File: config.mk
export PLATFORM = asap7
export DESIGN_NAME = pipeline_hazard_ctrl_flat
export DESIGN_NICKNAME = d
export VERILOG_FILES = /design/src/rtl/pipeline_hazard_ctrl_pkg.sv /design/src/rtl/pipeline_hazard_ctrl_if.sv /design/src/rtl/pipeline_hazard_ctrl_sat_counter.sv /design/src/rtl/pipeline_hazard_ctrl.sv /design/src/flat_wrapper.sv
export SDC_FILE = /design/constraint.sdc
export NUM_CORES = 1
export LEC_CHECK = 0
export ABC_AREA = 1
export BUFFER_PORTS_ARGS = -buffer_cell BUFx2_ASAP7_75t_R
export CAP_MARGIN = 10
export CORE_ASPECT_RATIO = 0.8
export CORE_MARGIN = 2.5
export CORE_UTILIZATION = 45
export CORNER = WC
export CTS_CLUSTER_SIZE = 28
export DETAILED_ROUTE_END_ITERATION = 7
export GPL_TIMING_DRIVEN = 0
export PLACE_DENSITY = 0.65
export SETUP_SLACK_MARGIN = 30.0
export SLEW_MARGIN = 30
export SYNTH_ARGS = -nofsm -noshare
export SYNTH_HDL_FRONTEND = slang
export SYNTH_SLANG_ARGS = --single-unit
File: constraint.sdc
# times in ps, capacitances in fF
create_clock -name clk -period 1130 [get_ports clk]
set_clock_uncertainty 20 [all_clocks]
set_input_delay 226 -clock clk [delete_from_list [all_inputs] [get_ports clk]]
set_output_delay 226 -clock clk [all_outputs]
set_load 5 [all_outputs]
File: src/rtl/pipeline_hazard_ctrl_pkg.sv
// Shared definitions for the pipeline hazard controller: sequencer states,
// forwarding-select codes, and the register-match helper used by stall and
// forwarding logic.
package pipe_ctrl_pkg;

    typedef enum logic [1:0] {
        ST_RUN   = 2'd0,
        ST_STALL = 2'd1,
        ST_MWAIT = 2'd2
    } state_e;

    localparam logic [1:0] FWD_REG   = 2'd0;
    localparam logic [1:0] FWD_EXMEM = 2'd1;
    localparam logic [1:0] FWD_MEMWB = 2'd2;

    localparam logic [4:0] REG_ZERO  = 5'd0;

    // A producing stage matches a consumer when it really writes a non-$0
    // register that the consumer reads (rt only counts when it is used).
    function automatic logic dst_hit(input logic [4:0] dst,
                                     input logic       wen,
                                     input logic [4:0] rs,
                                     input logic [4:0] rt,
                                     input logic       uses_rt);
        return wen && (dst != REG_ZERO) &&
               ((dst == rs) || (uses_rt && (dst == rt)));
    endfunction

endpackage

File: src/rtl/pipeline_hazard_ctrl_if.sv
// Hazard-controller bundle: pipeline status in, stage strobes / forwarding
// selects / perf counters out. The slave modport is the controller side.
interface pipeline_hazard_ctrl_if #(parameter int CNT_W = 32);

    logic [4:0]       id_rs;
    logic [4:0]       id_rt;
    logic             id_uses_rt;
    logic [4:0]       ex_dst;
    logic [4:0]       mem_dst;
    logic [4:0]       wb_dst;
    logic             ex_regwen;
    logic             mem_regwen;
    logic             wb_regwen;
    logic             ex_memread;
    logic [4:0]       ex_rs;
    logic [4:0]       ex_rt;
    logic             br_taken;
    logic             id_jump;
    logic             mem_busy;

    logic             pc_wen;
    logic             ifid_wen;
    logic             idex_wen;
    logic             exmem_wen;
    logic             memwb_wen;
    logic             ifid_flush;
    logic             idex_flush;
    logic [1:0]       fwd_a;
    logic [1:0]       fwd_b;
    logic [CNT_W-1:0] stall_cycles;
    logic [CNT_W-1:0] flush_events;
    logic             mem_timeout;

    modport master (
        output id_rs, id_rt, id_uses_rt, ex_dst, mem_dst, wb_dst,
               ex_regwen, mem_regwen, wb_regwen, ex_memread, ex_rs, ex_rt,
               br_taken, id_jump, mem_busy,
        input  pc_wen, ifid_wen, idex_wen, exmem_wen, memwb_wen,
               ifid_flush, idex_flush, fwd_a, fwd_b,
               stall_cycles, flush_events, mem_timeout
    );

    modport slave (
        input  id_rs, id_rt, id_uses_rt, ex_dst, mem_dst, wb_dst,
               ex_regwen, mem_regwen, wb_regwen, ex_memread, ex_rs, ex_rt,
               br_taken, id_jump, mem_busy,
        output pc_wen, ifid_wen, idex_wen, exmem_wen, memwb_wen,
               ifid_flush, idex_flush, fwd_a, fwd_b,
               stall_cycles, flush_events, mem_timeout
    );

endinterface

File: src/rtl/pipeline_hazard_ctrl_sat_counter.sv
// Saturating up-counter: sticks at all-ones instead of wrapping.
module sat_counter #(
    parameter int W = 32
) (
    input  logic         clk,
    input  logic         rst_n,
    input  logic         inc,
    input  logic         clear,
    output logic [W-1:0] count
);

    logic [W-1:0] count_q;
    logic [W-1:0] count_d;

    // Next count: clear wins, otherwise step unless already saturated.
    always_comb begin
        count_d = count_q;
        if (clear) begin
            count_d = '0;
        end else if (inc && (count_q != {W{1'b1}})) begin
            count_d = count_q + W'(1);
        end else begin
            count_d = count_q;
        end
    end

    // Count register.
    always_ff @(posedge clk or negedge rst_n) begin
        if (!rst_n) begin
            count_q <= '0;
        end else begin
            count_q <= count_d;
        end
    end

    assign count = count_q;

endmodule

File: src/rtl/pipeline_hazard_ctrl.sv
// Stall/flush sequencer for a 5-stage MIPS pipeline.
// Optional build macro: HAZARD_FWD_EN -- adds the forwarding unit so only
// load-use hazards stall; without it every RAW dependency stalls until the
// producer has left WB.
module pipeline_hazard_ctrl
    import pipe_ctrl_pkg::*;
#(
    parameter int MEM_TIMEOUT = 255,
    parameter int CNT_W       = 32
) (
    input  logic                 clk,
    input  logic                 rst_n,
    pipeline_hazard_ctrl_if.slave hz
);

    localparam int              TMR_W     = $clog2(MEM_TIMEOUT + 1);
    localparam logic [TMR_W-1:0] TMR_LIMIT = TMR_W'(MEM_TIMEOUT);

    state_e           state_q, state_d;
    state_e           ret_q, ret_d;
    state_e           eff_s;
    logic [1:0]       bubble_q, bubble_d;
    logic [TMR_W-1:0] timer_q, timer_d;
    logic             timeout_q, timeout_d;
    logic [1:0]       n_bubbles_s;
    logic             pc_wen_s, ifid_wen_s, idex_wen_s, exmem_wen_s, memwb_wen_s;
    logic             ifid_flush_s, idex_flush_s, flush_ev_s;
    logic [1:0]       fwd_a_s, fwd_b_s;

`ifdef HAZARD_FWD_EN
    // Only a load in EX feeding ID needs a bubble; everything else forwards.
    always_comb begin
        n_bubbles_s = 2'd0;
        if (hz.ex_memread &&
            dst_hit(hz.ex_dst, hz.ex_regwen, hz.id_rs, hz.id_rt, hz.id_uses_rt)) begin
            n_bubbles_s = 2'd1;
        end else begin
            n_bubbles_s = 2'd0;
        end
    end

    // Operand selects for the EX instruction; the younger MEM result beats WB.
    always_comb begin
        fwd_a_s = FWD_REG;
        fwd_b_s = FWD_REG;
        if (dst_hit(hz.mem_dst, hz.mem_regwen, hz.ex_rs, REG_ZERO, 1'b0)) begin
            fwd_a_s = FWD_EXMEM;
        end else if (dst_hit(hz.wb_dst, hz.wb_regwen, hz.ex_rs, REG_ZERO, 1'b0)) begin
            fwd_a_s = FWD_MEMWB;
        end else begin
            fwd_a_s = FWD_REG;
        end
        if (dst_hit(hz.mem_dst, hz.mem_regwen, hz.ex_rt, REG_ZERO, 1'b0)) begin
            fwd_b_s = FWD_EXMEM;
        end else if (dst_hit(hz.wb_dst, hz.wb_regwen, hz.ex_rt, REG_ZERO, 1'b0)) begin
            fwd_b_s = FWD_MEMWB;
        end else begin
            fwd_b_s = FWD_REG;
        end
        if (!rst_n) begin
            fwd_a_s = FWD_REG;
            fwd_b_s = FWD_REG;
        end else begin
            fwd_a_s = fwd_a_s;
            fwd_b_s = fwd_b_s;
        end
    end
`else
    // Without forwarding the ID read must wait until the producer retires;
    // the nearest producer needs the most bubbles and therefore wins.
    always_comb begin
        n_bubbles_s = 2'd0;
        if (dst_hit(hz.ex_dst, hz.ex_regwen, hz.id_rs, hz.id_rt, hz.id_uses_rt)) begin
            n_bubbles_s = 2'd3;
        end else if (dst_hit(hz.mem_dst, hz.mem_regwen, hz.id_rs, hz.id_rt, hz.id_uses_rt)) begin
            n_bubbles_s = 2'd2;
        end else if (dst_hit(hz.wb_dst, hz.wb_regwen, hz.id_rs, hz.id_rt, hz.id_uses_rt)) begin
            n_bubbles_s = 2'd1;
        end else begin
            n_bubbles_s = 2'd0;
        end
    end

    assign fwd_a_s = FWD_REG;
    assign fwd_b_s = FWD_REG;
`endif

    // Sequencer: next state, bubble/timer bookkeeping and stage strobes.
    always_comb begin
        state_d      = state_q;
        ret_d        = ret_q;
        bubble_d     = bubble_q;
        timer_d      = timer_q;
        timeout_d    = timeout_q;
        pc_wen_s     = 1'b1;
        ifid_wen_s   = 1'b1;
        idex_wen_s   = 1'b1;
        exmem_wen_s  = 1'b1;
        memwb_wen_s  = 1'b1;
        ifid_flush_s = 1'b0;
        idex_flush_s = 1'b0;
        flush_ev_s   = 1'b0;
        // While waiting on memory we behave as the state we were frozen in.
        eff_s        = (state_q == ST_MWAIT) ? ret_q : state_q;

        if (!rst_n) begin
            pc_wen_s    = 1'b0;
            ifid_wen_s  = 1'b0;
            idex_wen_s  = 1'b0;
            exmem_wen_s = 1'b0;
            memwb_wen_s = 1'b0;
        end else if (hz.mem_busy) begin
            pc_wen_s    = 1'b0;
            ifid_wen_s  = 1'b0;
            idex_wen_s  = 1'b0;
            exmem_wen_s = 1'b0;
            memwb_wen_s = 1'b0;
            state_d     = ST_MWAIT;
            ret_d       = eff_s;
            if (timer_q != TMR_LIMIT) begin
                timer_d = timer_q + TMR_W'(1);
            end else begin
                timer_d = timer_q;
            end
            if (timer_d == TMR_LIMIT) begin
                timeout_d = 1'b1;
            end else begin
                timeout_d = timeout_q;
            end
        end else begin
            timer_d = '0;
            state_d = eff_s;
            if (hz.br_taken) begin
                // Branch is the oldest event: squash ID and EX, drop any stall.
                ifid_flush_s = 1'b1;
                idex_flush_s = 1'b1;
                bubble_d     = 2'd0;
                state_d      = ST_RUN;
                flush_ev_s   = 1'b1;
            end else if (eff_s == ST_STALL) begin
                pc_wen_s     = 1'b0;
                ifid_wen_s   = 1'b0;
                idex_flush_s = 1'b1;
                bubble_d     = bubble_q - 2'd1;
                state_d      = (bubble_d == 2'd0) ? ST_RUN : ST_STALL;
            end else if (hz.id_jump) begin
                ifid_flush_s = 1'b1;
                flush_ev_s   = 1'b1;
            end else if (n_bubbles_s != 2'd0) begin
                pc_wen_s     = 1'b0;
                ifid_wen_s   = 1'b0;
                idex_flush_s = 1'b1;
                bubble_d     = n_bubbles_s - 2'd1;
                state_d      = (n_bubbles_s > 2'd1) ? ST_STALL : ST_RUN;
            end else begin
                state_d = ST_RUN;
            end
        end
    end

    // Sequencer state registers.
    always_ff @(posedge clk or negedge rst_n) begin
        if (!rst_n) begin
            state_q   <= ST_RUN;
            ret_q     <= ST_RUN;
            bubble_q  <= 2'd0;
            timer_q   <= '0;
            timeout_q <= 1'b0;
        end else begin
            state_q   <= state_d;
            ret_q     <= ret_d;
            bubble_q  <= bubble_d;
            timer_q   <= timer_d;
            timeout_q <= timeout_d;
        end
    end

    sat_counter #(.W(CNT_W)) u_stall_cnt (
        .clk   (clk),
        .rst_n (rst_n),
        .inc   (~pc_wen_s),
        .clear (1'b0),
        .count (hz.stall_cycles)
    );

    sat_counter #(.W(CNT_W)) u_flush_cnt (
        .clk   (clk),
        .rst_n (rst_n),
        .inc   (flush_ev_s),
        .clear (1'b0),
        .count (hz.flush_events)
    );

    assign hz.pc_wen      = pc_wen_s;
    assign hz.ifid_wen    = ifid_wen_s;
    assign hz.idex_wen    = idex_wen_s;
    assign hz.exmem_wen   = exmem_wen_s;
    assign hz.memwb_wen   = memwb_wen_s;
    assign hz.ifid_flush  = ifid_flush_s;
    assign hz.idex_flush  = idex_flush_s;
    assign hz.fwd_a       = fwd_a_s;
    assign hz.fwd_b       = fwd_b_s;
    assign hz.mem_timeout = timeout_q;

endmodule

File: src/flat_wrapper.sv
// flat-port wrapper written by rule: the top's interface ports become plain ports
module pipeline_hazard_ctrl_flat import pipe_ctrl_pkg::*;
#(
    parameter int MEM_TIMEOUT = 255,
    parameter int CNT_W       = 32
)
  (clk, rst_n, hz_id_rs, hz_id_rt, hz_id_uses_rt, hz_ex_dst, hz_mem_dst, hz_wb_dst, hz_ex_regwen, hz_mem_regwen, hz_wb_regwen, hz_ex_memread, hz_ex_rs, hz_ex_rt, hz_br_taken, hz_id_jump, hz_mem_busy, hz_pc_wen, hz_ifid_wen, hz_idex_wen, hz_exmem_wen, hz_memwb_wen, hz_ifid_flush, hz_idex_flush, hz_fwd_a, hz_fwd_b, hz_stall_cycles, hz_flush_events, hz_mem_timeout);
  pipeline_hazard_ctrl_if #(.CNT_W(CNT_W)) hz_i ();
  input  logic clk;
  input  logic rst_n;
  input wire logic [$bits(hz_i.id_rs)-1:0] hz_id_rs;
  input wire logic [$bits(hz_i.id_rt)-1:0] hz_id_rt;
  input wire logic [$bits(hz_i.id_uses_rt)-1:0] hz_id_uses_rt;
  input wire logic [$bits(hz_i.ex_dst)-1:0] hz_ex_dst;
  input wire logic [$bits(hz_i.mem_dst)-1:0] hz_mem_dst;
  input wire logic [$bits(hz_i.wb_dst)-1:0] hz_wb_dst;
  input wire logic [$bits(hz_i.ex_regwen)-1:0] hz_ex_regwen;
  input wire logic [$bits(hz_i.mem_regwen)-1:0] hz_mem_regwen;
  input wire logic [$bits(hz_i.wb_regwen)-1:0] hz_wb_regwen;
  input wire logic [$bits(hz_i.ex_memread)-1:0] hz_ex_memread;
  input wire logic [$bits(hz_i.ex_rs)-1:0] hz_ex_rs;
  input wire logic [$bits(hz_i.ex_rt)-1:0] hz_ex_rt;
  input wire logic [$bits(hz_i.br_taken)-1:0] hz_br_taken;
  input wire logic [$bits(hz_i.id_jump)-1:0] hz_id_jump;
  input wire logic [$bits(hz_i.mem_busy)-1:0] hz_mem_busy;
  output wire logic [$bits(hz_i.pc_wen)-1:0] hz_pc_wen;
  output wire logic [$bits(hz_i.ifid_wen)-1:0] hz_ifid_wen;
  output wire logic [$bits(hz_i.idex_wen)-1:0] hz_idex_wen;
  output wire logic [$bits(hz_i.exmem_wen)-1:0] hz_exmem_wen;
  output wire logic [$bits(hz_i.memwb_wen)-1:0] hz_memwb_wen;
  output wire logic [$bits(hz_i.ifid_flush)-1:0] hz_ifid_flush;
  output wire logic [$bits(hz_i.idex_flush)-1:0] hz_idex_flush;
  output wire logic [$bits(hz_i.fwd_a)-1:0] hz_fwd_a;
  output wire logic [$bits(hz_i.fwd_b)-1:0] hz_fwd_b;
  output wire logic [$bits(hz_i.stall_cycles)-1:0] hz_stall_cycles;
  output wire logic [$bits(hz_i.flush_events)-1:0] hz_flush_events;
  output wire logic [$bits(hz_i.mem_timeout)-1:0] hz_mem_timeout;
  assign hz_i.id_rs = hz_id_rs;
  assign hz_i.id_rt = hz_id_rt;
  assign hz_i.id_uses_rt = hz_id_uses_rt;
  assign hz_i.ex_dst = hz_ex_dst;
  assign hz_i.mem_dst = hz_mem_dst;
  assign hz_i.wb_dst = hz_wb_dst;
  assign hz_i.ex_regwen = hz_ex_regwen;
  assign hz_i.mem_regwen = hz_mem_regwen;
  assign hz_i.wb_regwen = hz_wb_regwen;
  assign hz_i.ex_memread = hz_ex_memread;
  assign hz_i.ex_rs = hz_ex_rs;
  assign hz_i.ex_rt = hz_ex_rt;
  assign hz_i.br_taken = hz_br_taken;
  assign hz_i.id_jump = hz_id_jump;
  assign hz_i.mem_busy = hz_mem_busy;
  assign hz_pc_wen = hz_i.pc_wen;
  assign hz_ifid_wen = hz_i.ifid_wen;
  assign hz_idex_wen = hz_i.idex_wen;
  assign hz_exmem_wen = hz_i.exmem_wen;
  assign hz_memwb_wen = hz_i.memwb_wen;
  assign hz_ifid_flush = hz_i.ifid_flush;
  assign hz_idex_flush = hz_i.idex_flush;
  assign hz_fwd_a = hz_i.fwd_a;
  assign hz_fwd_b = hz_i.fwd_b;
  assign hz_stall_cycles = hz_i.stall_cycles;
  assign hz_flush_events = hz_i.flush_events;
  assign hz_mem_timeout = hz_i.mem_timeout;
  pipeline_hazard_ctrl #(.MEM_TIMEOUT(MEM_TIMEOUT), .CNT_W(CNT_W)) u_core (.clk(clk), .rst_n(rst_n), .hz(hz_i));
endmodule
==> results by stage, run 1 <==
Outcome:
- The run finished with clean final reports.

Synthesis:
- In the synthesized netlist the async set-or-reset flop fraction comes to 100.0%.
- Synthesis inferred between 70 and 80 register bits.
- After Yosys synthesis, full adders, half adders and majority gates account for 0% of the synthesized area.
- The most used flip-flop cell after synthesis is DFFASRHQNx1.
- The share of synthesized area in the top cell type comes to between 30% and 40%.
- The compound-cell area share of the yosys netlist is between 10% and 20%.
- In the post-synthesis netlist, the biggest area contributors are DFFASRHQNx1 (33%), XOR2x2 (12%), NOR2x1 (8.5%).
- The dominant combinational cell family by area after synthesis is simple AND/OR/NAND/NOR gates.
- The portion of the post-synthesis area used by sequential elements is around a third.
- Synthesis handed over a netlist of 682 instances.
- The simple-gate portion of the synthesized area is 31.61%.
- The most frequently used cell type in the post-synthesis netlist is INVx1.
- The library cell with the largest summed area after synthesis is DFFASRHQNx1.
- After Yosys synthesis, XOR and XNOR cells account for approximately 13% of the synthesized area.
- The synthesized netlist contains 39 unique library cells.
- In this run the mean area of a mapped cell was 0.1342 µm².
- The commonest cells after synthesis are INVx1 (97), NOR2x1 (89), DFFASRHQNx1 (79).
- In this run the cell area of the synthesized design comes to roughly 92 µm².
- For this run, the number of Yosys warnings is 1.

Clock tree:
- The CTS root buffer is BUFx4.
- The clock drives around 80 sinks.
- Buffers inserted to repair hold after CTS numbered 0.
- The largest buffer count on any clock path is 2.
- In this run the number of H-tree levels came out at 3.
- The clock transition at the register clock pins on the worst setup and hold paths after CTS is 34 ps.
- The number of instances resized during post-cts repair is 0.
- The clock network latency to the later pin of the worst-skew pair is between 90 and 100 ps.
- Buffers added to address setup during post-CTS repair amount to 0.
- The TritonCTS clock tree is built.
- The number of buffers inserted during clock tree synthesis is 9.

Critical path:
- The arrival time of data at the critical path endpoint is around 740 ps.
- The signal on the critical path passes through BUFx5 > BUFx16f > BUFx16f > BUFx6f > INVx3 > NOR2x2 > OA21x2 > OAI21x1 > BUFx3 > INVx1 > BUFx2 > BUFx2.
- The largest single stage delay on the critical path is 55 ps.
- The category of the critical setup timing path is input port to output port.
- STA classifies the critical path startpoint as an input port.
- The critical path endpoint category is an output port.
- The count of buffer and inverter cells on the critical path is 9.
- Of all nets on the critical path, the largest fanout is 30.
- The required time of the critical path is just under 900 ps.
- In this design, the largest share of critical-path delay is due to buffers and inverters.
- The library cell contributing the largest single delay on the critical path is BUFx16f.

Power:
- The static leakage is about 1200 nW.
- The sequential group share of total power is between 30% and 40%.
- The switching part of the total power is 44.46%.
- The highest ir drop seen on vdd is 0.001376 V.
- In this run the power density over the cells is about 2700 mW/mm².
- The completed layout was analyzed and its total power is just under 0.0003 W.
- The share of total power dissipated in the clock network is 15.0%.
- The internal power consumption is approximately 0.00016 W.
- The net switching power of the design is around 0.00013 W.
- Combinational cells account for 53.3% of the total power.

STA:
- The fmax is around 1000 MHz.
- The max-slew headroom at the worst pin is between 60% and 70%.
- The total count of max-transition violations in the final report was 0.
- The final critical-path required period is 984.6 ps.
- The total count of hold-check failures in the final report is 0.
- Setup repair after global routing left no endpoint under its margin.
- At the pin with the least slew margin, the transition time is 121.2 ps.
- The final critical path takes up a little under 90% of the cycle.
- The number of endpoints failing setup at the final stage is 0.

Route:
- For this block, wires on M2 add up to 776 µm.
- After detailed routing, the M4 layer carries roughly 220 µm of wire.
- The detailed-route DRC error count is 0.
- The number of routed nets with antenna violations is 0.
- The number of optimization iterations in the first detailed-route pass is 4.
- For this block, the via count after detailed routing is 6,218.
- Wires add up to 1945 µm.
- Detailed routing placed a total of approximately 880 µm of wire on M3.
- The vias per cell is 6.364.
- Dividing the detail-routed wire length by the instance count gives 1.991 µm.
- The number of design-rule violations left by the first detailed-router iteration is 94.

Die:
- The number of top-level design ports is approximately 120.
- The die covers ~370 µm².
- After floorplanning, the core was divided into 46 placement rows.
- The vertical die dimension is roughly 18 µm.
- The die span in x is ~21 µm.
- The area of the core is ~200 µm².
- The effective utilization at floorplan is 46.41%.

Placed design:
- Port buffering added approximately 100 buffers.
- Including well taps, the total number of placed cells is about 960.
- At the end of routability-driven placement, the weighted congestion stood at roughly 0.55.
- The half-perimeter wire length after placement is between 1500 and 2000 µm.

Min path:
- In this run the worst hold path is classified as flop to flop.

Finish:
- The finished layout holds just under 1,000 standard cells, fillers aside.
- The fraction of layout cells with a size suffix above 1 is a little over a third.
- Relative to the synthesized area, the layout overhead comes to 17.84%.
- The sequential cells in the finished layout cover a total of approximately 30 µm².
- The number of antenna diodes in the final layout is 0.
- Fill cells in the final layout number between 1,000 and 1,500.
- The multi-input combinational cells in the finished layout cover a total of 53.80 µm².
- The number of nets in the final layout is approximately 930.

Global route:
- The via count of the first global-routing pass is ~6,000.
- The overall track demand over capacity in global routing is under 10%.
- The global-route wire length before repair is 3111 µm.
- Global routing finished with a remaining overflow of 0.
- Entering global routing, the biggest net connects 31 pins.

Job:
- The reported max-cap violation count is 0.
layout make-up:
cell class,instances,area share (%)
buffer,21,2.150
clock buffer,14,1.568
clock inverter,2,0.1352
inverter,114,4.975
multi-input combinational,466,49.89
sequential,79,27.77
tap,92,2.488
tie,83,3.366
timing repair buffer,106,7.665
cell usage in the layout, fill, tap and decap left out, types with 4 or more instances in the layout:
cell type,synthesis,routed
AND2x2,29,29
AND3x1,26,26
AND4x1,11,11
AO21x1,23,23
AOI21x1,36,36
BUFx2,11,115
BUFx3,5,5
BUFx4,0,9
BUFx8,0,4
DFFASRHQNx1,79,79
INVx1,97,97
INVx2,14,14
NAND2x1,44,44
NAND2x2,6,6
NAND3x1,10,10
NOR2x1,89,89
NOR2x2,30,30
NOR3x1,13,13
OA21x2,8,8
OAI21x1,40,40
OAI22x1,7,7
OR3x1,6,6
OR4x1,6,6
TIEHIx1,1,79
TIELOx1,1,4
XNOR2x2,5,5
XOR2x2,67,67
cell families (layout without fill, tap and decap cells):
logic type / Yosys count / in the layout
buf+inv: 135 / 257
flops: 79 / 79
simple gates: 276 / 276
other cells: 2 / 83
compound gates: 118 / 118
xor+xnor: 72 / 72
final timing paths:
check	from	depth (start not counted)	end	slack (ps)
worst max-delay path	rst_n	12	hz_pc_wen	145
worst min-delay path	u_core.hz.mem_timeout	1	u_core.hz.mem_timeout	60
worst min register to register	u_core.hz.mem_timeout	1	u_core.hz.mem_timeout	60
min in group asynchronous	rst_n	1	u_core.u_stall_cnt.count[17]	111
worst max register to register	u_core.u_stall_cnt.count[0]	10	u_core.u_stall_cnt.count[2]	544
max in group asynchronous	rst_n	3	u_core.timer_q[5]	835
registers in the layout, summed over array words and instances (netlist names):
name / cells
u_core.u_flush_cnt.count: 32
u_core.state_q: 2
u_core.u_stall_cnt.count: 32
u_core.ret_q: 2
u_core.bubble_q: 2
u_core.hz.mem_timeout: 1
u_core.timer_q: 8
worst reg2reg max path: cells and delay by family, from the launching register on:
kind	cells	stage delay (ps)
and+or+nand+nor	6	280
DFF	1	126
buffers and inverters	2	62
xor gates and xnor gates	1	51
AOI/OAI and AO/OA	1	19
metrics by stage:
stage               util [%]  TNS [ps]  cell area (µm²)  hold slack [ps]  worst slack, ps
global placement       53.42    -30.31            105.3            59.80           -26.88
CTS                    54.70         0            107.8            60.82            143.9
global route           54.70         0            107.8            63.46            112.8
floorplan                  -         0            95.06            57.73            309.5
detailed placement     53.76         0            106.0            61.21            142.7
finish                 54.70         0            107.8            60.33            145.4
power by group through the flow:
stage	registers, W	logic, W	clock network [W]
after CTS	0.0000928	0.000158	0.0000446
final	0.0000927	0.000156	0.0000439
after detailed placement	0.0000944	0.000157	0
after global placement	0.0000942	0.000155	0
after global routing	0.0000940	0.000164	0.0000465
after floorplan	0.0000923	0.000127	0
layer usage:
metal	track usage [%]	up-vias	share of wire, %
M1	-	2446	-
M2	14.55	3417	40
M3	11.85	293	45
M4	3.311	62	11
M5	1.780	0	3.4
M6	0	0	0
M7	0	-	0
Note: power is estimated with default switching activity, not from simulation.
==> inputs of run 2 (changes only) <==
- ABC_AREA: 1 -> default
- PLACE_DENSITY: 0.65 -> 0.66
==> run 2 against run 1 <==
Compared with the run above: clock power decreased by 9.1%; synthesized cell count decreased by 32%; die area decreased by 18%; hold slack got worse by 0.76 ps; wire length decreased by 25%; first-iteration DRC count decreased by 18%; largest power group is now sequential cells; highest routed layer unchanged.
==> results by stage, run 2 <==
Clock tree:
- Counting the buffers created by CTS gives 9.
- The clock passes through at most 2 buffers.
- The tree is rooted in a BUFx4.
- The buffer count from post-CTS setup fixing is 0.
- The clock transition at the register clock pins on the worst setup and hold paths after CTS is about 38 ps.
- The TritonCTS clock tree is built.
- Post-CTS repair changed the size of 0 cells.
- The depth of the CTS H-tree is 3.
- Clock tree synthesis found a total of 79 sinks.
- The number of buffers added to fix hold violations after cts is 0.
- Clock latency on the worst-skew pair, taken at its later pin, is 95 ps.

STA:
- Setup violations remaining at the end of the flow were counted as 0.
- The final critical-path required period is ~900 ps.
- The total count of max-transition violations in the final report came to 0.
- The final setup TNS is 0 ps.
- Setup repair after global routing left no endpoint under its margin.
- At the pin with the least slew margin, the transition time is 163.8 ps.
- The total count of hold-check failures in the final report is 0.
- Timing would allow up to roughly 1100 MHz.
- Of the available clock period, the critical path in the final layout requires between 70% and 80%.
- The max-slew headroom at the worst pin is roughly 49%.

Critical path:
- Walking the worst path, the cells encountered are BUFx5 > BUFx16f > BUFx2 > NAND2x1 > NOR2x1 > OA21x2 > BUFx2 > BUFx2 > BUFx2.
- In this run the worst path has a maximum fanout of 26.
- On the worst path, the slowest cell contributes a delay of ~60 ps.
- The library cell contributing the largest single delay on the critical path is NAND2x1.
- The worst setup path is captured at an output port.
- STA classifies the critical path startpoint as an input port.
- For the worst setup path, the data arrival time is roughly 650 ps.
- The cell occurring most often along the worst timing path is BUFx2.
- The family of cells with the greatest summed delay on the critical path is buffers and inverters.
- The count of buffer and inverter cells on the critical path is 6.
- By startpoint and endpoint, the worst setup path is classified as input port to output port.
- The required time of the critical path is between 800 and 900 ps.

Finish:
- The number of standard cells in the layout, taps in and fillers out is ~750.
- The net count of the finished layout is roughly 710.
- The relative area change from synthesis to final layout is 22.81%.
- 0 antenna diodes ended up in the layout.
- Leaving out fill and tap cells, the most frequent cells in the layout are BUFx2 (117), INVx1 (79), DFFASRHQNx1 (79), TIEHIx1 (79), XNOR2x2 (44).
- The most frequent standard cell in the layout excluding fill and tap cells is BUFx2.
- Cells with a size suffix above 1 make up 39.05% of the layout.

Synthesis:
- Sorting the synthesized cells by how often they occur yields DFFASRHQNx1 (79), INVx1 (79), XNOR2x2 (44).
- The portion of the post-synthesis area used by sequential elements is between 40 and 50%.
- The average instance in the mapped netlist occupies roughly 0.15 µm².
- Ranked by total cell area, the synthesized netlist is headed by DFFASRHQNx1 (43%), XNOR2x2 (10%), XNOR2x1 (5.5%).
- After synthesis the netlist holds a flip-flop and latch count of between 70 and 80.
- The top cell type by area accounts for a little over two fifths of the synthesized area.
- The dominant synthesized flop cell is DFFASRHQNx1.
- The library cell with the largest summed area after synthesis is DFFASRHQNx1.
- Summing every instance area after synthesis gives between 60 and 70 µm².
- For this run, the number of Yosys warnings is 1.
- The share of flip-flops with an asynchronous set or reset after synthesis is 100.0%.
- The cell count after synthesis came out at between 400 and 500.
- In this run, distinct cell masters in the synthesized netlist total 36.

Global route:
- The global-route wire length before repair is between 2000 and 2500 µm.
- Entering global routing, the biggest net connects 34 pins.
- Summed over all layers, the global routing overflow is 0.
- The via count of the first global-routing pass is about 4,400.
- The overall track demand over capacity in global routing is between 5 and 6%.

Route:
- The vias per cell is between 6 and 7.
- For this block, the initial DRC count from the detailed router was between 70 and 80.
- Summed over all layers, the routed wires come to about 1500 µm.
- The number of vias after detailed routing is ~4,700.
- After detailed routing, the M4 layer carries about 190 µm of wire.
- Before antenna repair, the detailed router went through 2 iterations.
- The detail route stage leaves a number of antenna-violating nets equal to 0.
- The detailed-route wire length per cell is slightly below 2 µm.
- The M2 routed wirelength after detailed routing is around 570 µm.
- The detailed-route DRC error count is 0.
- The M3 wire length is 648 µm.

Placed design:
- The number of port buffers is 105.
- Once detailed placement completed, the half-perimeter wirelength came to 1205 µm.
- Including well taps, the total number of placed cells is about 740.
- The congestion estimate from routability-driven global placement came to ~0.55.

Power:
- The power consumption is 0.0001794 W.
- The static leakage is ~900 nW.
- The highest ir drop seen on vdd is 0.001034 V.
- For this design the ratio of total power to cell area is ~2100 mW/mm².

Die:
- The die covers approximately 300 µm².
- The area of the core is ~150 µm².
- The die span in x is 18.89 µm.
- roughly 120 I/O pins were placed.
- The vertical die dimension is 16.11 µm.
- The total number of placement rows is 40.
- Once the floorplan was initialized, standard cells occupied 46.53% of the core.

Job:
- The reported max-cap violation count is 0.

Min path:
- The min-delay analysis places its worst path in the category flop to flop.

Outcome:
- The flow ran to the end, and the final reports show no timing, DRC or antenna violations.
run 2: changes by cell type after synthesis, moves of 18 or more:
cell     delta
AND3x1     -23
AOI21x1    -29
INVx1      -18
NAND2x1    -35
NOR2x1     -77
NOR2x2     -29
OAI21x1    -21
OR3x1      +26
OR4x1      +23
XNOR2x1    +22
XNOR2x2    +39
XOR2x2     -57
run 2: worst paths after layout:
path,start,endpoint,slack [ps],depth (start not counted)
setup / recovery,rst_n,hz_pc_wen,235,9
hold / removal,u_core.hz.mem_timeout,u_core.hz.mem_timeout,60,1
setup reg to reg,u_core.u_stall_cnt.count[0],u_core.u_stall_cnt.count[30],469,9
hold reg to reg,u_core.hz.mem_timeout,u_core.hz.mem_timeout,60,1
max in group asynchronous,rst_n,u_core.u_flush_cnt.count[8],878,2
min in group asynchronous,rst_n,u_core.u_stall_cnt.count[21],110,1
run 2: area by class of cell:
cell class	count	area [µm²]
clock inverters	6	0.5395
inverters	79	3.455
fillers	833	63.98
multi-input cells	290	34.45
flip-flops and latches	79	29.95
clock buffers	10	1.094
well taps	80	2.333
tie cells	83	3.630
repair buffers	107	8.340
plain buffers	17	1.531
run 2: kinds of logic after synthesis:
group	share of synthesized area, %
AND/OR/NAND/NOR	20.42
buffers and inverters	7.177
flip-flops	43.11
XOR/XNOR	18.01
AO/OA/AOI/OAI	11.16
other	0.1259
run 2: where the power goes:
| group | switching, W | internal (W) |
|---|---|---|
| registers | 0.00000969 | 0.0000618 |
| clock network | 0.0000240 | 0.0000159 |
| logic | 0.0000373 | 0.0000300 |
run 2: routing by layer:
layer / track usage (%) / up-vias / part of all wire [%]
M3: 10.55 / 272 / 44
M7: 0 / - / 0
M6: 0 / 0 / 0
M4: 3.745 / 62 / 13
M2: 12.76 / 2542 / 39
M5: 1.688 / 0 / 3.7
M1: - / 1828 / -
run 2: stage by stage:
step / hold slack (ps) / util [%] / instance area [µm²] / setup WS [ps]
after floorplan: 57.64 / - / 73.02 / 330.5
after global placement: 60.71 / 55.60 / 83.00 / 40.19
after detailed placement: 61.63 / 56.05 / 83.69 / 232.4
after CTS: 60.81 / 57.15 / 85.32 / 232.3
after global routing: 63.60 / 57.15 / 85.32 / 214.4
final: 59.57 / 57.15 / 85.32 / 234.9
